### config.mk
export PLATFORM = ihp-sg13g2
export DESIGN_NAME = ahb_master_arbiter
export DESIGN_NICKNAME = d
export VERILOG_FILES = /design/src/rtl/ahb_master_arbiter.sv
export SDC_FILE = /design/constraint.sdc
export NUM_CORES = 1
export LEC_CHECK = 0
export BUFFER_PORTS_ARGS = -buffer_cell sg13g2_buf_2
export CORE_ASPECT_RATIO = 0.5
export CORE_MARGIN = 22
export CORE_UTILIZATION = 46
export DETAILED_ROUTE_END_ITERATION = 6
export PLACE_DENSITY = 0.79
export SETUP_SLACK_MARGIN = 0.02
export SYNTH_ARGS = -nofsm -noshare
export SYNTH_HDL_FRONTEND = slang
export SYNTH_SLANG_ARGS = --single-unit
### constraint.sdc
create_clock -name ahbclk -period 1 [get_ports ahbclk]
set_input_delay 0.15 -clock ahbclk [delete_from_list [all_inputs] [get_ports ahbclk]]
set_output_delay 0.15 -clock ahbclk [all_outputs]
set_load 0.005 [all_outputs]
### src/rtl/ahb_master_arbiter.sv
// Round-robin arbiter sharing one AHB master port among NUM_REQ requesters,
// with one outstanding read. Optional burst lock: define ARB_BURST_LOCK_EN.
module ahb_master_arbiter #(
  parameter int NUM_REQ   = 2,
  parameter int BURST_LEN = 4
) (
  input  logic                    ahbclk,
  input  logic                    ahbrst,
  input  logic [NUM_REQ-1:0]      i_req_valid,
  input  logic [32*NUM_REQ-1:0]   i_req_addr,
  input  logic [32*NUM_REQ-1:0]   i_req_wr_data,
  input  logic [NUM_REQ-1:0]      i_req_rd0_wr1,
  output logic [NUM_REQ-1:0]      o_req_ready,
  output logic [NUM_REQ-1:0]      o_req_rd_valid,
  output logic [31:0]             o_req_rd_data,
  output logic [31:0]             o_addr,
  output logic [31:0]             o_wr_data,
  output logic                    o_rd0_wr1,
  output logic                    o_valid,
  input  logic                    i_ready,
  input  logic [31:0]             i_rd_data,
  input  logic                    i_rd_valid,
  output logic [1:0]              o_grant_id,
  output logic                    o_busy
);

  typedef enum logic [1:0] {
    IDLE,
    ISSUE,
    WAIT_RD
  } state_e;

  state_e        state_q;
  logic [1:0]    rr_ptr_q;
  logic [1:0]    grant_q;
  logic          valid_q;
  logic          rd0_wr1_q;
  logic [31:0]   addr_q;
  logic [31:0]   wr_data_q;

  logic               rr_found_d;
  logic [1:0]         rr_win_d;
  logic [1:0]         win_id_d;
  logic [NUM_REQ-1:0] win_oh_d;
  logic [NUM_REQ-1:0] grant_oh_d;
  logic               capture_d;
  logic               lock_d;

  // First asserted requester strictly after rr_ptr, wrapping around.
  // NOTE: every signal written in always_comb gets a default first, so no latch is inferred.
  always_comb begin
    rr_found_d = 1'b0;
    rr_win_d   = '0;
    for (int k = 1; k <= NUM_REQ; k++) begin
      if (!rr_found_d && i_req_valid[(int'(rr_ptr_q) + k) % NUM_REQ]) begin
        rr_found_d = 1'b1;
        rr_win_d   = 2'((int'(rr_ptr_q) + k) % NUM_REQ);
      end
    end
  end

  assign grant_oh_d = NUM_REQ'(1) << grant_q;

`ifdef ARB_BURST_LOCK_EN
  logic [3:0] burst_cnt_q;
  logic       last_vld_q;

  // The first grant after reset has no previous winner to lock onto.
  assign lock_d = last_vld_q && (|(i_req_valid & grant_oh_d)) &&
                  (burst_cnt_q < 4'(BURST_LEN - 1));
`else
  assign lock_d = 1'b0;
`endif

  assign win_id_d  = lock_d ? grant_q : rr_win_d;
  assign win_oh_d  = NUM_REQ'(1) << win_id_d;
  assign capture_d = (state_q == IDLE) && (|i_req_valid);

  // Gated by reset so no ready pulse escapes while reset is held.
  assign o_req_ready    = win_oh_d & {NUM_REQ{capture_d & ahbrst}};
  assign o_req_rd_valid = grant_oh_d & {NUM_REQ{(state_q == WAIT_RD) & i_rd_valid}};
  assign o_req_rd_data  = i_rd_data;

  assign o_addr     = addr_q;
  assign o_wr_data  = wr_data_q;
  assign o_rd0_wr1  = rd0_wr1_q;
  assign o_valid    = valid_q;
  assign o_grant_id = grant_q;
  assign o_busy     = (state_q != IDLE);

  // NOTE: sequential state uses non-blocking assignments only, so every register
  // samples pre-edge values and simulation matches the synthesized flops.
  always_ff @(posedge ahbclk or negedge ahbrst) begin
    if (!ahbrst) begin
      state_q     <= IDLE;
      rr_ptr_q    <= 2'(NUM_REQ - 1);
      grant_q     <= '0;
      valid_q     <= 1'b0;
      rd0_wr1_q   <= 1'b0;
      addr_q      <= '0;
      wr_data_q   <= '0;
`ifdef ARB_BURST_LOCK_EN
      burst_cnt_q <= '0;
      last_vld_q  <= 1'b0;
`endif
    end else begin
      case (state_q)
        IDLE: begin
          if (capture_d) begin
            addr_q    <= i_req_addr[32*int'(win_id_d) +: 32];
            wr_data_q <= i_req_wr_data[32*int'(win_id_d) +: 32];
            rd0_wr1_q <= |(i_req_rd0_wr1 & win_oh_d);
            rr_ptr_q  <= win_id_d;
            grant_q   <= win_id_d;
            valid_q   <= 1'b1;
            state_q   <= ISSUE;
`ifdef ARB_BURST_LOCK_EN
            burst_cnt_q <= lock_d ? burst_cnt_q + 4'd1 : 4'd0;
            last_vld_q  <= 1'b1;
`endif
          end
        end
        ISSUE: begin
          if (i_ready) begin
            valid_q <= 1'b0;
            state_q <= rd0_wr1_q ? IDLE : WAIT_RD;
          end
        end
        WAIT_RD: begin
          if (i_rd_valid) begin
            state_q <= IDLE;
          end
        end
        default: state_q <= IDLE;
      endcase
    end
  end

endmodule

* Word level (Yosys, flattened, before mapping) *
Cells that the tools add are included.

cells by class
  add/subtract/negate cells = 2
  $mul = 0
  div/mod/pow operators = 0
  order comparisons = 2
  equal/unequal tests = 5
  shift operators = 4
  mux-type cells = 17
  bitwise logic cells = 7
  reduce and logical (&&, ||, !) cells = 11

operator list
  cell                                                                          number
  64-bit by 8-bit variable part select with 32-bit output                       2
  2-bit two-way mux                                                             6
  1-bit two-way mux                                                             9
  2-bit bitwise AND                                                             3
  2-bit by 3-bit less-than comparator with 1-bit output, second input constant  2
  2-bit != test, second input constant                                          3
  2-bit case mux with 3 select lines                                            1
  3-bit AND reduction                                                           2
  2-bit nonzero test                                                            2
  2-bit OR reduction                                                            2
  1-bit by 2-bit left shift with 2-bit output, first input constant             2
  1-bit adder, second input constant                                            2
  1-bit bitwise AND                                                             2
  1-bit bitwise AND, first input constant                                       2
  2-bit by 1-bit == test with 1-bit output, second input constant               1
  2-bit == test, second input constant                                          1
  1-bit logical AND                                                             2
  2-bit zero test                                                               1
  1-bit case mux with 2 select lines                                            1
  2-bit AND reduction                                                           1
  1-bit zero test                                                               1

word-level totals
  flip-flop bits (word level) = 71
  latch bits = 0
  RAM bits = 0
  memory bits (read-only) = 0
  input bits = 168
  memories kept = 0

* Longest topological paths before layout *
Gate-level depths: netlist of run 1.

  word-level depth = 12
  mapped depth = 7
  depth with buffers taken out = 4

* Worst setup path before layout of run 1 *
No wires, ideal clock.

  path kind = flip-flop to output port
  from = register state_q[1]
  to = output o_req_ready[1]
  data arrival time = 0.679 ns
  path slack = 0.171 ns
  stages on the path, launching flop included = 7
  buffers on the path = 3
  path through = dfrbpq_1 nor2_2 buf_8 buf_8 buf_8 nand3_1 nor2_1

on the way
  longest elaborated chain between the ends = 4

RTL lines
  element                 RTL line  source
  start, declared         33        state_e state_q;
  start signal, assigned  126       state_q <= rd0_wr1_q ? IDLE : WAIT_RD;
  2-bit zero test         77        assign capture_d = (state_q == IDLE) && (|i_req_valid);
  1-bit logical AND       77
  1-bit bitwise AND       80        assign o_req_ready = win_oh_d & {NUM_REQ{capture_d & ahbrst}};
  2-bit bitwise AND       80
  end, declared           13        output logic [NUM_REQ-1:0] o_req_ready,

No other way between the ends.

* Worst setup path in the final report of run 1 *
Same ends and word-level chain as after synthesis.

==> results of run 1 <==
[layer usage]
metal   routed length [µm]  up-vias  global-route usage [%]
Metal4                1693        6                  0.5489
Metal5                  25        -                       0
Metal2               13470     2268                   29.15
Metal1                   -     2288                       -
Metal3                8694      300                   13.44
[path summary, 6_finish.rpt]
kind / endpoint / slack (ns) / cells after the start
max in group asynchronous: o_wr_data[17]$_DFFE_PN0P_ / 0.50 / 3
hold reg to reg: o_wr_data[20]$_DFFE_PN0P_ / 0.32 / 2
min in group asynchronous: o_wr_data[23]$_DFFE_PN0P_ / 0.19 / 2
setup / recovery: o_req_ready[1] / -0.13 / 6
setup reg to reg: o_wr_data[10]$_DFFE_PN0P_ / -0.08 / 7
hold / removal: o_addr[29]$_DFFE_PN0P_ / 0.04 / 3
[state kept, by name, indices dropped and copies added, names as in the netlist]
name / count
o_addr: 32
o_wr_data: 32
state_q: 2
o_grant_id: 1
o_rd0_wr1: 1
o_valid: 1
rr_ptr_q: 1
[cells by family (layout without fill, tap and decap cells)]
| family | count (synthesis) | after routing |
|---|---|---|
| buf+inv | 94 | 372 |
| simple gates | 217 | 217 |
| other cells | 1 | 1 |
| compound gates | 68 | 68 |
| flops | 70 | 70 |
[stage by stage]
step	hold slack (ns)	cells	instance area [µm²]	utilization (%)
floorplan	0.2470	450	7279	-
global placement	0.2897	675	9335	60.46
detailed placement	0.3000	677	9350	60.55
CTS	0.02321	724	10550	68.32
global route	0.02939	728	10700	69.28
finish	0.04225	728	10700	69.28
[critical path, cell delays in order, from the launching register on]
cell      delay (ns)
dfrbpq_1        0.18
nor2_2          0.08
buf_8           0.09
buf_16          0.06
nand3_1         0.09
nor2_1          0.08
buf_2           0.09
[final cells by class]
cell class | count | share of cell area, %
clock buffers | 17 | 7.005
clock inverters | 10 | 0.5088
inverters | 2 | 0.2205
multi-input cells | 285 | 26.56
flip-flops and latches | 70 | 32.09
tie cells | 1 | 0.06784
repair buffers | 343 | 33.55
[timing repair]
action | in CTS | in global routing
gates resized for setup | 46 | 23
hold buffers | 0 | 0
setup endpoints to repair | 18 | 71
pin swaps | 23 | 15
setup buffers | 20 | 10
[placed cells by master (no fill, tap or decap), drive strengths merged]
cell type,instances
a21o,1
and2,1
and3,2
buf,360
dfrbpq,70
inv,12
nand2,5
nand2b,3
nand3,66
nand4,130
nor2,5
nor2b,2
nor3,2
o21ai,67
or2,1
tielo,1
[report_power, final]
group	internal [mW]	total [mW]	switching [mW]
clock network	2.42	3.46	1.04
logic	3.06	5.87	2.81
registers	5.68	6.15	0.474
==> summary.md, run 1 <==
| Metric | Value |
|---|---|
| Status | `complete, but fails checks` |
| Failing checks | `fanout limit, setup timing` |
| Worst Skew | `0.005903 ns` |
| Chip width | `221.9 µm` |
| Cells after synthesis | `450` |
| Synth cell count leaders | `nand4_1, dfrbpq_1, o21ai_1` |
| Syn Nets | `618` |
| Mapped Area | `7279 µm²` |
| Starting density of the core | `47.14%` |
| Final setup viols | `51` |
| Final period utilization | `112.6%` |
| CTS tree | `done` |
| Max FO, Critical Path | `3` |
| FF-to-FF Start | `state_q[1]$_DFFE_PN0P_` |
| GR Overflow Total | `0` |
| Largest area contributor in the netlist | `dfrbpq_1` |
| Simple-Gate Fraction of Synth Area | `30.36%` |
| Register Area | `3433 µm²` |
| Number of remaining DRC errors | `0` |
| Detailed Route WL | `23.88 mm` |
| Worst setup margin | `-0.1255 ns` |
| Htree depth | `4` |
| Initial antenna violation count | `0` |
| PnR Total Power | `15.48 mW` |
| Proportion of synthesized area in mux cells | `0%` |
| CP startpoint | `state_q[1]$_DFFE_PN0P_` |
| Max-slew violations | `0` |
| CORE AREA | `15,440 µm²` |
| Fill count | `702` |
| Root Driver | `buf_8` |
| Largest family of logic cells by synthesized area | `simple AND/OR/NAND/NOR gates` |
| Startpoint types | `flip-flop` |
| Num CTS Buffers | `17` |
| Skew-Pair Late Insertion Delay | `0.29 ns` |
| Slew headroom | `90.57%` |
| Number of global-route vias before repair | `4,596` |
| Peak VDD IR | `29.79 mV` |
| Routed len/inst | `32.80 µm` |
| Cell variety after synth | `24` |
| Seq/Total Area, Yosys | `47.11%` |
| Avg Inst Size Synth | `16.18 µm²` |
| Fin crit period | `1.126 ns` |
| RSZ-0062 raised after global routing | `yes` |
| WP data required | `0.85 ns` |
| Fin. Hold Viols | `0` |
| Top post-synthesis cells by area | `dfrbpq_1, nand4_1, o21ai_1, nand3_1, buf_1` |
| Compound-cell area share of the yosys netlist | `8.524%` |
| Worst setup path class | `reg2out` |
| Count leader, synth | `nand4_1` |
| Top achievable clock speed | `0.8885 GHz` |
| Tap cells | `0` |
| I/O pin count | `273` |
| Max cap viols | `0` |
| DR iter-0 viols | `475` |
| Hold Crit Start | `i_req_addr[61]` |
| Hpwl dp | `18.42 mm` |
| First-pass DRT Iterations | `4` |
| Hold Crit Class | `in2reg` |
| Nets | `888` |
| First-pass GRT wire length | `33.83 mm` |
| Die height | `133.0 µm` |
| CP arrival | `0.98 ns` |
| Total die area | `29,500 µm²` |
| FP Rows | `23` |
| PD cells | `1447 nW/µm²` |
| Top cell type's share of synthesized area | `47.11%` |
| Largest net degree at the start of global routing | `17` |
| Antenna-violating nets left | `0` |
| Total Routing Usage GR | `10.29%` |
| Pre-CTS WS | `-0.09356 ns` |
| Worst Setup End Kind | `output pin` |
| Inserted Diodes | `0` |
| Area of the multi-input gates | `2841 µm²` |
| Leakage | `402.9 nW` |
| Pins over their fanout limit | `1` |
| Clock slew at reported path FFs | `0.03 ns` |
| Via Count | `4,862` |
| Num Clock Sinks | `70` |
| Yosys Warn Count | `1` |
| Setup_tns | `-1.427 ns` |
| CTS Buffer Depth | `2` |
| Share of layout cells above drive strength 1 | `42.45%` |
| Ys flop type | `dfrbpq_1` |
| Synth-to-layout area growth | `46.96%` |
| Worst Tran Pin Value | `0.2365 ns` |
| Port bufs | `207` |
| Drt via density | `6.679` |
| Synthesized flop and latch total | `70` |
| RePlAce Congestion | `0.5359` |
| Xor and xnor area share after synthesis | `0%` |
Note: power is estimated with default switching activity, not from simulation.
==> run 2: changes to the inputs <==
- REMOVE_ABC_BUFFERS: default -> 1
==> summary.md, run 2 (synthesis gave the netlist of run 1 again) <==
| Metric | Value |
|---|---|
| Status | `complete, but fails checks` |
| Failing checks | `fanout limit, setup timing` |
| Clock slew at reported path FFs | `0.03 ns (about the same)` |
| Num CTS Buffers | `17 (unchanged)` |
| Fin. Hold Viols | `0 (unchanged)` |
| Nets | `908 (+2.3%)` |
| Commonest cells after routing, fill and taps aside | `buf_2, nand4_1, buf_1` |
| Port bufs | `207 (unchanged)` |
| First-pass DRT Iterations | `5 (+1)` |
| Startpoint types | `flip-flop` |
| Synth-to-layout area growth | `58.30%` |
| WL Metal4 | `3.927 mm (+130%)` |
| Tap cells | `0 (unchanged)` |
| GR Overflow Total | `0 (unchanged)` |
| Via Count | `5,586 (+15%)` |
| Routed len/inst | `41.20 µm (+26%)` |
| Worst setup path class | `reg2reg` |
| Reg2Reg Depth | `11 (+4)` |
| Drt via density | `7.468 (+12%)` |
| DR iter-0 viols | `662 (+39%)` |
| Total die area | `29,500 µm² (unchanged)` |
| Max FO, Critical Path | `4 (+1)` |
| Wl on Metal2 | `15.58 mm (+16%)` |
| PD cells | `1560 nW/µm² (+7.8%)` |
| Starting density of the core | `47.14% (unchanged)` |
| Leakage | `389.5 nW (-3.3%)` |
| Hold Crit Class | `in2reg` |
| I/O pin count | `273 (unchanged)` |
| Total Routing Usage GR | `11.23% (+0.94 points)` |
| CP startpoint | `state_q[0]$_DFFE_PN0P_` |
| Share of layout cells above drive strength 1 | `42.78% (+0.34 points)` |
| CP arrival | `1.40 ns (+0.42 ns)` |
| Antenna-violating nets left | `0 (unchanged)` |
| FP Rows | `23 (unchanged)` |
| Max-slew violations | `0 (unchanged)` |
| Reg2Reg Setup Slack | `-0.22 ns (-0.14 ns)` |
| Num Clock Sinks | `70 (unchanged)` |
| WP data required | `1.18 ns (+0.33 ns)` |
| Slew headroom | `91.47% (+0.90 points)` |
| Peak VDD IR | `16.34 mV (-45%)` |
| Root Driver | `buf_8` |
| Hpwl dp | `20.24 mm (+9.9%)` |
| Worst setup margin | `-0.2242 ns (-0.09865 ns)` |
| Worst Setup End Kind | `flip-flop` |
| FF-to-FF Start | `state_q[0]$_DFFE_PN0P_` |
| Top achievable clock speed | `0.8169 GHz (-8.1%)` |
| PnR Total Power | `17.98 mW (+16%)` |
| Die height | `133.0 µm (unchanged)` |
| Max cap viols | `0 (unchanged)` |
| Chip width | `221.9 µm (unchanged)` |
| RSZ-0062 raised after global routing | `yes` |
| Skew-Pair Late Insertion Delay | `0.29 ns (about the same)` |
| Inserted Diodes | `0 (unchanged)` |
| Fin util | `74.63% (+5.3 points)` |
| Number of remaining DRC errors | `0 (unchanged)` |
| First-pass GRT wire length | `37.22 mm (+10%)` |
| Worst Tran Pin Value | `0.2139 ns (-0.02266 ns)` |
| CTS Buffer Depth | `2 (unchanged)` |
| Pins over their fanout limit | `1 (unchanged)` |
| Final period utilization | `122.4% (+9.9 points)` |
| Hold buffers post-CTS | `0 (unchanged)` |
| Metal3 Wirelength | `11.29 mm (+30%)` |
| RR Endpoint | `o_grant_id[0]$_DFFE_PN0P_` |
| CP endpoint | `o_grant_id[0]$_DFFE_PN0P_` |
| Most common cell after layout, fill and taps aside | `buf_2` |
| Number of global-route vias before repair | `4,807 (+4.6%)` |
| Fin crit period | `1.224 ns (+0.09865 ns)` |
| Initial antenna violation count | `0 (unchanged)` |
| RePlAce Congestion | `0.5279 (-1.5%)` |
| Largest net degree at the start of global routing | `17 (unchanged)` |
| Detailed Route WL | `30.81 mm (+29%)` |
| CORE AREA | `15,440 µm² (unchanged)` |
| CTS tree | `done` |
| Worst Skew | `0.005675 ns (-0.0002274 ns)` |
| Final setup viols | `72 (+41%)` |
| Htree depth | `4 (unchanged)` |
## run 2: worst max-delay path, stage by stage, from the launching register on
cell	delay (ns)
dfrbpq_1	0.20
nor2_2	0.12
buf_8	0.11
nand3_1	0.10
buf_1	0.10
buf_1	0.07
buf_2	0.08
buf_1	0.06
buf_1	0.07
buf_1	0.08
buf_1	0.08
nand2_2	0.03
## run 2: worst min-delay path by stage
| stage | start | end | slack [ns] | cells past startpoint |
|---|---|---|---|---|
| floorplan | ahbrst | o_addr[0]$_DFFE_PN0P_ | 0.25 | 0 |
| global placement | o_valid$_DFFE_PN0P_ | o_valid$_DFFE_PN0P_ | 0.30 | 2 |
| detailed placement | o_valid$_DFFE_PN0P_ | o_valid$_DFFE_PN0P_ | 0.30 | 2 |
| CTS | i_req_wr_data[39] | o_wr_data[7]$_DFFE_PN0P_ | 0.03 | 3 |
| global route | i_req_wr_data[17] | o_wr_data[17]$_DFFE_PN0P_ | 0.04 | 3 |
| finish | i_req_addr[14] | o_addr[14]$_DFFE_PN0P_ | 0.05 | 3 |
## run 2: layout make-up
cell class,count,area [µm²]
Timing Repair Buffer,363,4402
Fill cell,555,3917
Sequential cell,70,3433
Multi-Input combinational cell,285,2838
Clock buffer,17,749.3
Clock inverter,10,54.43
Inverter,2,39.92
Tie cell,1,7.258
## run 2: power breakdown
part / switching (mW) / internal (mW)
registers: 0.542 / 5.67
logic: 3.58 / 4.66
clock network: 1.10 / 2.42
total: 5.22 / 12.8
## run 2: what timing repair did
item                       4_1_cts  5_1_grt
setup endpoints to repair        8       66
setup buffers                   16       19
gates resized for setup         28       76
pin swaps                       34      145
## run 2: metal layers
layer / share of wire [%] / up-vias / global-route usage [%]
Metal1: - / 2328 / -
Metal3: 37 / 547 / 15.42
Metal5: 0.071 / - / 0.08316
Metal2: 51 / 2701 / 30.68
Metal4: 13 / 10 / 0.6556
## run 2: stage by stage
| step | instance area (µm²) | cells | hold WS (ns) | TNS (ns) | setup WS, ns |
|---|---|---|---|---|---|
| after floorplan | 6291 | 358 | 0.2470 | -95.98 | -1.373 |
| after global placement | 9513 | 688 | 0.2954 | 0 | 0.05030 |
| after detailed placement | 9513 | 688 | 0.2959 | 0 | 0.01074 |
| after CTS | 10630 | 731 | 0.03007 | -0.5777 | -0.1434 |
| after global routing | 11520 | 748 | 0.03719 | -10.96 | -0.2822 |
| final | 11520 | 748 | 0.04805 | -7.600 | -0.2242 |
